`src/rtl/intr_pkg.sv`:
```
// intr_pkg: shared interrupt constants, dispatcher FSM states and one-hot/index helpers
package intr_pkg;
    localparam int NUM_INTR = 8;
    localparam int IDX_W = 3;
    typedef enum logic [1:0] {IDLE, ACK, JUMP, RET} state_t;
    function automatic logic [IDX_W-1:0] oh2idx(input logic [NUM_INTR-1:0] oh);
        oh2idx = '0;
        for (int i = 0; i < NUM_INTR; i++)
            if (oh[i]) oh2idx = oh2idx | IDX_W'(i);
    endfunction
    function automatic logic [NUM_INTR-1:0] idx2oh(input logic [IDX_W-1:0] idx);
        return NUM_INTR'(1) << idx;
    endfunction
endpackage

```
`src/rtl/ret_stack.sv`:
```
// ret_stack: synchronous LIFO, entry 0 is the top (ports clk, reset active-low sync, push, pop, din, top, empty, full)
module ret_stack #(
    parameter int W = 13,
    parameter int DEPTH = 8
) (
    input  logic         clk,
    input  logic         reset,
    input  logic         push,
    input  logic         pop,
    input  logic [W-1:0] din,
    output logic [W-1:0] top,
    output logic         empty,
    output logic         full
);
    localparam int CW = $clog2(DEPTH + 1);
    logic [W-1:0] mem [DEPTH];
    logic [CW-1:0] cnt;
    assign top = mem[0];
    assign empty = cnt == '0;
    assign full = cnt == CW'(DEPTH);
    always_ff @(posedge clk) begin
        if (!reset) begin
            cnt <= '0;
        end else if (push) begin
            mem[0] <= din;
            for (int i = 1; i < DEPTH; i++) mem[i] <= mem[i-1];
            cnt <= cnt + 1'b1;
        end else if (pop) begin
            for (int i = 0; i < DEPTH - 1; i++) mem[i] <= mem[i+1];
            cnt <= cnt - 1'b1;
        end
    end
endmodule

```
`src/rtl/intr_dispatcher.sv`:
```
// intr_dispatcher: redirects the CPU to interrupt vectors and back on reti (in: clk, reset active-low sync, min_bit_s, intr_enable, instr_boundary, reti, pc; out: call_intr, s_return_intr, take_intr, vector_addr, take_ret, ret_addr, stall, spurious_reti; INTR_NESTING_EN enables 8-deep preemption)
module intr_dispatcher
    import intr_pkg::*;
#(
    parameter int PC_W = 10,
    parameter logic [PC_W-1:0] VEC_BASE = 10'h3C0,
    parameter int VEC_STRIDE = 4
) (
    input  logic                clk,
    input  logic                reset,
    input  logic [NUM_INTR-1:0] min_bit_s,
    input  logic                intr_enable,
    input  logic                instr_boundary,
    input  logic                reti,
    input  logic [PC_W-1:0]     pc,
    output logic [NUM_INTR-1:0] call_intr,
    output logic [NUM_INTR-1:0] s_return_intr,
    output logic                take_intr,
    output logic [PC_W-1:0]     vector_addr,
    output logic                take_ret,
    output logic [PC_W-1:0]     ret_addr,
    output logic                stall,
    output logic                spurious_reti
);
`ifdef INTR_NESTING_EN
    localparam int DEPTH = 8;
`else
    localparam int DEPTH = 1;
`endif
    state_t state;
    logic [NUM_INTR-1:0] req;
    logic [PC_W+IDX_W-1:0] top;
    logic empty, full, eligible;
    logic [IDX_W-1:0] idx, top_idx, req_idx;
    logic [IDX_W:0] cur;
    assign idx = oh2idx(min_bit_s);
    assign req_idx = oh2idx(req);
    assign top_idx = top[IDX_W-1:0];
    // an empty stack behaves as an in-service level below every line
    assign cur = empty ? (IDX_W+1)'(NUM_INTR) : {1'b0, top_idx};
`ifdef INTR_NESTING_EN
    assign eligible = |min_bit_s && {1'b0, idx} < cur && intr_enable && instr_boundary;
`else
    assign eligible = |min_bit_s && empty && intr_enable && instr_boundary;
`endif
    ret_stack #(.W(PC_W + IDX_W), .DEPTH(DEPTH)) u_stack (
        .clk   (clk),
        .reset (reset),
        .push  (state == ACK),
        .pop   (state == RET),
        .din   ({pc, req_idx}),
        .top   (top),
        .empty (empty),
        .full  (full)
    );
    always_ff @(posedge clk)
        if (reset) assert (!(state == ACK && full));
    // outputs are registered on entry to the state in which they are defined
    always_ff @(posedge clk) begin
        if (!reset) begin
            state <= IDLE;
            req <= '0;
            call_intr <= '0;
            s_return_intr <= '0;
            take_intr <= 1'b0;
            vector_addr <= '0;
            take_ret <= 1'b0;
            ret_addr <= '0;
            stall <= 1'b0;
            spurious_reti <= 1'b0;
        end else begin
            call_intr <= '0;
            s_return_intr <= '0;
            take_intr <= 1'b0;
            vector_addr <= '0;
            take_ret <= 1'b0;
            ret_addr <= '0;
            stall <= 1'b0;
            case (state)
                IDLE:
                    if (reti && !empty) begin
                        state <= RET;
                        s_return_intr <= idx2oh(top_idx);
                        ret_addr <= top[PC_W+IDX_W-1:IDX_W];
                        take_ret <= 1'b1;
                        stall <= 1'b1;
                    end else if (reti) begin
                        spurious_reti <= 1'b1;
                    end else if (eligible) begin
                        state <= ACK;
                        req <= min_bit_s;
                        call_intr <= min_bit_s;
                        stall <= 1'b1;
                    end
                ACK: begin
                    state <= JUMP;
                    take_intr <= 1'b1;
                    vector_addr <= VEC_BASE + PC_W'(VEC_STRIDE * int'(req_idx));
                    stall <= 1'b1;
                end
                default: state <= IDLE;
            endcase
        end
    end
endmodule

```
`config.mk`:
```
export PLATFORM = ihp-sg13g2
export DESIGN_NAME = intr_dispatcher
export DESIGN_NICKNAME = d
export VERILOG_FILES = /design/src/rtl/intr_pkg.sv /design/src/rtl/ret_stack.sv /design/src/rtl/intr_dispatcher.sv
export SDC_FILE = /design/constraint.sdc
export NUM_CORES = 1
export LEC_CHECK = 0
export BUFFER_PORTS_ARGS = -buffer_cell sg13g2_buf_1
export CORE_ASPECT_RATIO = 1.1
export CORE_MARGIN = 20
export CORE_UTILIZATION = 56
export CTS_CLUSTER_DIAMETER = 60
export DETAILED_ROUTE_END_ITERATION = 8
export GPL_TIMING_DRIVEN = 0
export MAX_ROUTING_LAYER = Metal4
export PLACE_DENSITY = 0.94
export SYNTH_ARGS = -nofsm -noshare
export SYNTH_HDL_FRONTEND = slang
export SYNTH_SLANG_ARGS = --single-unit
```
`constraint.sdc`:
```
create_clock -name clk -period 2.15 [get_ports clk]
set_input_delay 0.43 -clock clk [delete_from_list [all_inputs] [get_ports clk]]
set_output_delay 0.43 -clock clk [all_outputs]
set_load 0.1 [all_outputs]
```
**After elaboration in Yosys (flattened, before gate mapping)**

Memory sizes are Yosys's and may differ from the RTL's.
Cells that the tools add are included.

- Register bits after elaboration: 51
- Latch bits: 0
- Bits in writable memories: 13
- Memory bits (read-only): 0
- Input bits: 23
- Memories: 1

Memory list:

| memory | depth | bits a word | rd ports | clocked after memory_dff | wr ports | RTL line | text |
|---|---|---|---|---|---|---|---|
| u_stack.mem | 1 | 13 | 1 | 0 | 1 | ret_stack.sv:16 | `logic [W-1:0] mem [DEPTH];` |

- Add/sub/neg operators: 3
- Multiply operators: 0
- Divide/modulo/power cells: 0
- $lt $le $gt $ge: 0
- Eq/ne operators: 4
- Shift operators: 1
- Muxes and demuxes: 21
- Bitwise logic cells: 6
- Reductions and logical operators: 14

Operators with widths:

| cell | number |
|---|---|
| 3-bit two-way mux | 4 |
| 1-bit two-way mux | 10 |
| 2-bit two-way mux | 5 |
| 7-bit by 6-bit adder with 8-bit output (first input constant) | 1 |
| 8-bit OR reduction | 1 |
| 1-bit by 3-bit << shifter with 8-bit output (first input constant) | 1 |
| 3-bit != test (second input constant) | 2 |
| 1-bit NOT | 6 |
| 2-bit AND reduction | 3 |
| 3-bit AND reduction | 2 |
| 5-bit OR reduction | 1 |
| 1-bit logical AND | 4 |
| 2-bit one-hot mux with 2 select lines | 1 |
| 4-bit AND reduction | 1 |
| 2-bit by 1-bit equality test with 1-bit output (second input constant) | 1 |
| 2-bit equality test (second input constant) | 1 |
| 2-bit zero test | 1 |
| 1-bit one-hot mux with 2 select lines | 1 |
| 2-bit nonzero test | 1 |
| 1-bit adder (second input constant) | 1 |
| 1-bit subtractor (second input constant) | 1 |

**Logic depth before layout (Yosys ltp)**

Gate-level depths: netlist (run 1).

- Depth after elaboration: 8
- Gate-level depth with buffers: 6
- Depth with buffers taken out: 5

**Cells and area by module**

From an unflattened synthesis (run 1), not the netlist that was laid out.

- Cell total of the unflattened synthesis: 168
- Area, all modules: 3968.1 µm²

Modules (own cells, without submodules):

| module | instances | cells an instance | area each (µm²) |
|---|---|---|---|
| intr_dispatcher | 1 | 134 | 2959.3 |
| ret_stack | 1 | 34 | 1008.8 |

**Worst setup path before layout (run 1)**

OpenSTA, ideal clock, no wires.

- Path kind: register to output
- Start point: reg vector_addr[8] (netlist name)
- End point: out vector_addr[7]
- Arrival: 876 ps
- Required time: 1720 ps
- Slack: 844 ps
- Stages on the path, launching flop included: 2
- Path through: dfrbpq_1 buf_1

RTL lines:

| element | RTL line | text |
|---|---|---|
| end, declared | intr_dispatcher.sv:19 | `output logic [PC_W-1:0] vector_addr,` |

**Worst setup path in the final report (run 1)**

- Start point: reg vector_addr[8]
- End point: out vector_addr[8]

RTL lines:

| element | RTL line | text |
|---|---|---|
| start signal, assigned | intr_dispatcher.sv:98 | `vector_addr <= VEC_BASE + PC_W'(VEC_STRIDE * int'(req_idx));` |

No word-level cell between the ends.

==> results of run 1 <==
## flip-flops by register name, summed over array words and instances (netlist names)
signal	cells
call_intr	8
req	7
ret_addr	10
s_return_intr	8
spurious_reti	1
stall	1
state	2
take_intr	1
take_ret	1
u_stack.full	1
u_stack.mem	13
vector_addr	4
## path summary, 6_finish.rpt
path	from	end	slack, ns	depth (start not counted)
max	vector_addr[8]	vector_addr[8]	0.79	2
min	u_stack.mem[0][11]	ret_addr[8]	0.27	1
max reg2reg	state[0]	ret_addr[6]	1.00	6
min reg2reg	u_stack.mem[0][11]	ret_addr[8]	0.27	1
## power by group through the flow
stage | sequential, uW | combinational (uW) | clock, uW
2_1_floorplan | 1630 | 98.0 | 0
3_3_place_gp | 1600 | 153 | 0
3_5_place_dp | 1610 | 160 | 0
4_1_cts | 1600 | 161 | 885
5_1_grt | 1600 | 178 | 934
6_report | 1590 | 163 | 867
## cells by family (layout without fill, tap and decap cells)
logic type,count (synthesis),count (layout)
mux,17,17
simple gates,68,68
compound gates,5,5
other cells,2,60
xor+xnor,1,1
flops,57,57
buf+inv,14,101
## placed cells by master, fill, tap and decap left out, drive strengths merged, types with 4 or more instances in the layout
cell type	n
and2	34
buf	92
dfrbpq	57
inv	9
mux2	17
nand2	6
nor2	8
nor2b	4
nor3	4
nor4	6
tiehi	57
## through the flow
step	worst slack [ns]	cell area (um2)	total power, uW	hold slack, ns
2_1_floorplan	0.844	4380	1730	0.255
4_1_cts	0.777	5270	2640	0.265
5_1_grt	0.736	5270	2710	0.252
3_5_place_dp	0.512	4840	1770	0.263
6_report	0.794	5270	2620	0.269
3_3_place_gp	0.865	4800	1760	0.258
## critical path, delay by kind of cell, from the launching register on
kind	cells	cell delay (ns)
flip-flops	1	0.19
buffers and inverters	2	0.41
## layer usage
metal   vias to the layer above  GRT usage [%]
Metal1                      811              -
Metal5                        -              -
Metal3                       28           9.11
Metal4                        0              0
Metal2                      563           17.8
## final cells by class
cell class,instances,share of cell area [%]
repair buffers,63,8.67
inverters,2,0.310
clock buffers,17,7.44
tie cells,60,8.26
clock inverters,7,0.723
flip-flops and latches,57,53.0
multi-input cells,91,19.2
plain buffers,12,2.44
==> reports/metrics.csv, run 1 <==
stage;metric;value;unit
grt;grt_pass1_wl;10.4;mm
route;detail_route.vias_per_cell;4.54;
cts;insertion_delay;0.32;ns
floorplanning;dieHeight;128;um
finish;diodes;0;
synth;synth_seq_cells;57;
route;totalWireLength;6.43;mm
route;ant_nets;0;
finish;fin_cells;309;
synth;synth_common_cells;dfrbpq_1 (57), and2_1 (34), mux2_1 (17), buf_1 (8), nor2_1 (8);
floorplanning;initial_utilization;59.8;%
placed_design;dp_hpwl;5.17;mm
worst_setup_path;crit_slowest_cell;buf_1;
floorplanning;die_w;120;um
timing;fin_skew;0.00291;ns
power_and_ir_drop;power_density;498;mW/mm2
worst_setup_path;crit_arrival;0.93;ns
power_and_ir_drop;power_frac_seq;60.7;%
placed_design;dp.cells;285;
finish;final_core_util;79.5;%
synth;synth_mux_area_share;7.78;%
floorplanning;core_area;0.00663;mm2
synth;synth_area_leaders;dfrbpq_1 (70%), and2_1 (7.8%), mux2_1 (7.8%);
route;first_pass_iters;4;
worst_setup_path;worstPathRequired;1.72;ns
synth;syn_area;0.00396;mm2
timing;rsz0062_at_grt;false;
worst_setup_path;cpPeakStageDelay;0.34;ns
grt;grt_max_degree;17;
route;wl_metal3;2.56;mm
timing;worstMarginPinSlew;0.447;ns
synth;synth_ff_type;dfrbpq_1;
power_and_ir_drop;comb_power_share;6.2;%
power_and_ir_drop;switching_share;16.5;%
finish;multi_input_area;0.00101;mm2
route;drc;0;
grt;grt_use_total;8.98;%
finish;drive_above_1_share;8.41;%
power_and_ir_drop;p_int;2190;uW
cts;cts_setup_buffers;0;
route;drt_iter0_markers;39;
cts;clk_pin_slew_worst_paths;0.03;ns
worst_setup_path;cp-start-kind;register;
timing;post-route-period-util;63.1;%
timing;final-hold-violation-count;0;
synth;synth.top_cell.area_share;70.5;%
cts;clock-sinks;57;
timing;fin_crit;1.36;ns
grt;overflow;0;
cts;holdBufCountCts;0;
worst_setup_path;endpoint_kind;primary output;
grt;grt_antenna_before_repair;0;
status;status;complete, but fails checks;
floorplanning;rows;22;
synth;ys_types;25;
worst_setup_path;path_cells;buf_1 > buf_1;
synth;yosysWarnings;1;
finish;areaGrowthSynthToFinish;33.0;%
power_and_ir_drop;netSwitchingPower;432;uW
synth;synth_area_per_cell;24.2;um2
timing;clock.fmax;737;MHz
power_and_ir_drop;p_leak;0.117;uW
timing;tns;0;ns
synth;yosysMostFrequentCell;dfrbpq_1;
route;via_count;1402;
synth;synth_compound_area_share;1.42;%
timing;setup_viol;0;
route;wl_per_cell;20.8;um
grt;grt_pass1_vias;1545;
cts;htreeDepth;4;
finish;num-nets-final;327;
placed_design;io_buffers;58;
cts;cts_resized;0;
floorplanning;die_area;0.0154;mm2
floorplanning;io_pins;63;
power_and_ir_drop;power_frac_clock;33.0;%
synth;synth_simple_gate_area_share;15.9;%
cts;root_buffer;buf_4;
finish;ff_latch_area;0.00279;mm2
route;metal2_length;3.74;mm
route;wl_metal4;131;um
cts;tritoncts;done;
cts;cts_buffer_depth;2;
timing;slew_viol_final;0;
synth;synth-xor-area-share;0.366;%
worst_setup_path;worstPathMaxFanout;4;
floorplanning;taps;0;
hold_path;hold_class;register to register;
synth;ys_seq_area_share;70.5;%
placed_design;place_congestion;0.650;
route;top_layer_used;Metal4;
power_and_ir_drop;ir_worst_vdd;3.67;mV
timing;fanout_violations;1;
worst_setup_path;crit_top_cell;buf_1;
finish;fill_cells;270;
cts;numCtsBuffers;17;
synth;synthCells;164;
synth;synth_comb_area_leader;simple AND/OR/NAND/NOR gates;
synth;synth_top_cell_by_area;dfrbpq_1;
status;violations;fanout limit;
timing;slew_headroom;82.2;%
worst_setup_path;crit_type;register to primary output;
job;cap_violations;0;
(Power assumes the default switching activity.)
==> inputs of run 2 (changes only) <==
--- a/config.mk
+++ b/config.mk
@@ -8,12 +8,12 @@
 export BUFFER_PORTS_ARGS = -buffer_cell sg13g2_buf_1
 export CORE_ASPECT_RATIO = 1.1
 export CORE_MARGIN = 20
-export CORE_UTILIZATION = 56
+export CORE_UTILIZATION = 47
 export CTS_CLUSTER_DIAMETER = 60
 export DETAILED_ROUTE_END_ITERATION = 8
 export GPL_TIMING_DRIVEN = 0
 export MAX_ROUTING_LAYER = Metal4
-export PLACE_DENSITY = 0.94
+export PLACE_DENSITY = 0.84
 export SYNTH_ARGS = -nofsm -noshare
 export SYNTH_HDL_FRONTEND = slang
 export SYNTH_SLANG_ARGS = --single-unit
==> constraint.sdc (replaced) <==
create_clock -name clk -period 1.2 [get_ports clk]
set_input_delay 0.24 -clock clk [delete_from_list [all_inputs] [get_ports clk]]
set_output_delay 0.24 -clock clk [all_outputs]
set_load 0.1 [all_outputs]
==> run 2 against run 1 <==
Register-to-register slack got worse by 0.84 ns. Utilization fell by 13 points. Via count down 1.6%. Sequential cell count unchanged. The run still ends with fanout limit unresolved. Worst hold slack got worse by 0.19 ns. First-iteration DRC count up 15%. Clock-buffer cell count is the same. Die area rose by 13%. Critical endpoint is now vector_addr[6]. Critical path depth shrank 1.
==> reports/metrics.csv, run 2 (synthesis results as in run 1) <==
stage;metric;value;unit
status;status;complete, but fails checks;
status;violations;fanout limit;
route;drc;0;
worst_setup_path;worstPathMaxFanout;4;
grt;overflow;0;
timing;final-hold-violation-count;0;
timing;rsz0062_at_grt;false;
finish;fin_cells;311;
grt;grt_use_total;7.73;%
placed_design;dp.cells;285;
floorplanning;taps;0;
timing;fanout_violations;1;
timing;finalWorstSetupSlack;0.0726;ns
cts;tritoncts;done;
worst_setup_path;cp-start-kind;register;
floorplanning;io_pins;63;
timing;clock.fmax;887;MHz
finish;diodes;0;
cts;numCtsBuffers;17;
worst_setup_path;path_buf_inv;1;
worst_setup_path;crit_arrival;0.89;ns
timing;fin_skew;0.00429;ns
timing;slew_viol_final;0;
finish;drive_above_1_share;9.65;%
placed_design;io_buffers;58;
floorplanning;core_area;0.00793;mm2
worst_setup_path;endpoint_kind;primary output;
floorplanning;die_w;128;um
route;drt_iter0_markers;45;
power_and_ir_drop;p_leak;0.193;uW
grt;grt_max_degree;17;
power_and_ir_drop;power;4700;uW
floorplanning;die_area;0.0174;mm2
timing;tns;0;ns
placed_design;place_congestion;0.647;
floorplanning;dieHeight;136;um
route;ant_nets;0;
cts;clk_pin_slew_worst_paths;0.03;ns
cts;cts_buffer_depth;2;
worst_setup_path;crit_slowest_cell;buf_1;
route;first_pass_iters;4;
finish;fill_cells;387;
power_and_ir_drop;ir_worst_vdd;5.00;mV
timing;fin_crit;1.13;ns
timing;post-route-period-util;93.9;%
placed_design;pre_cts_slack;-0.297;ns
finish;top_register;u_stack.mem;
floorplanning;initial_utilization;50.0;%
worst_setup_path;crit_type;register to primary output;
timing;setup_viol;0;
cts;clock-sinks;57;
finish;final_core_util;66.8;%
timing;worstMarginPinSlew;0.440;ns
worst_setup_path;path_cells;buf_1;
finish;layout_commonest_cell;buf_1;
hold_path;hold_class;primary input to register;
cts;insertion_delay;0.33;ns
floorplanning;rows;24;
power_and_ir_drop;power_density;887;mW/mm2
finish;final_cell_mix;buf_1 (69), dfrbpq_1 (57), tiehi (57), and2_1 (34), buf_8 (18);
job;cap_violations;0;
grt;grt_pass1_vias;1487;
worst_setup_path;worstPathRequired;0.96;ns
grt;grt_pass1_wl;9.94;mm
worst_setup_path;crit_family;buffers and inverters;
route;detail_route.vias_per_cell;4.44;
placed_design;dp_hpwl;5.19;mm
finish;num-nets-final;329;
timing;slew_headroom;82.5;%
route;via_count;1380;
grt;grt_antenna_before_repair;0;
finish;reg.largest.list;u_stack.mem x13, ret_addr x10;
route;totalWireLength;6.44;mm
worst_setup_path;cpPeakStageDelay;0.36;ns
finish;largest_reg_flops;13;
cts;htreeDepth;4;
route;wl_per_cell;20.7;um
finish;areaGrowthSynthToFinish;33.7;%
cts;root_buffer;buf_4;
## run 2: where the power goes
group          internal, uW  switching (uW)
Combinational           121             173
Clock                  1020             536
Sequential             2790            64.3
## run 2: layout make-up
class	count	area [um2]	share of cell area, %
sequential	57	2790	52.7
tie	60	435	8.22
inverter	2	16.3	0.308
clock inverter	7	38.1	0.719
timing repair buffer	65	484	9.14
buffer	12	129	2.43
multi-input combinational	91	1010	19.1
clock buffer	17	392	7.40
## run 2: path summary, 6_finish.rpt
check | from | endpoint | slack (ns) | cells after the start
worst max-delay path | vector_addr[8] | vector_addr[6] | 0.07 | 1
worst min-delay path | min_bit_s[0] | call_intr[0] | 0.07 | 2
worst max register to register | state[0] | ret_addr[6] | 0.16 | 7
worst min register to register | u_stack.mem[0][4] | ret_addr[1] | 0.27 | 1
## run 2: metal layers
metal,routed length (um),share of wire [%],GRT usage [%]
Metal5,0,0,-
Metal3,2650,41,8.30
Metal2,3760,58,14.7
Metal4,21,0.33,0
## run 2: through the flow
| step | hold slack [ns] | cell area, um2 |
|---|---|---|
| after floorplan | 0.255 | 4380 |
| final | 0.0746 | 5300 |
| after CTS | 0.0636 | 5270 |
| after detailed placement | 0.264 | 4840 |
| after global routing | 0.0545 | 5300 |
| after global placement | 0.256 | 4800 |
## run 2: repair_timing
item                                    CTS  global route
pin swaps                                 1             1
hold buffers                              0             0
resized for setup                         2             1
setup buffers                             0             2
endpoints found under the setup margin    3             8
gates cloned                              0             0
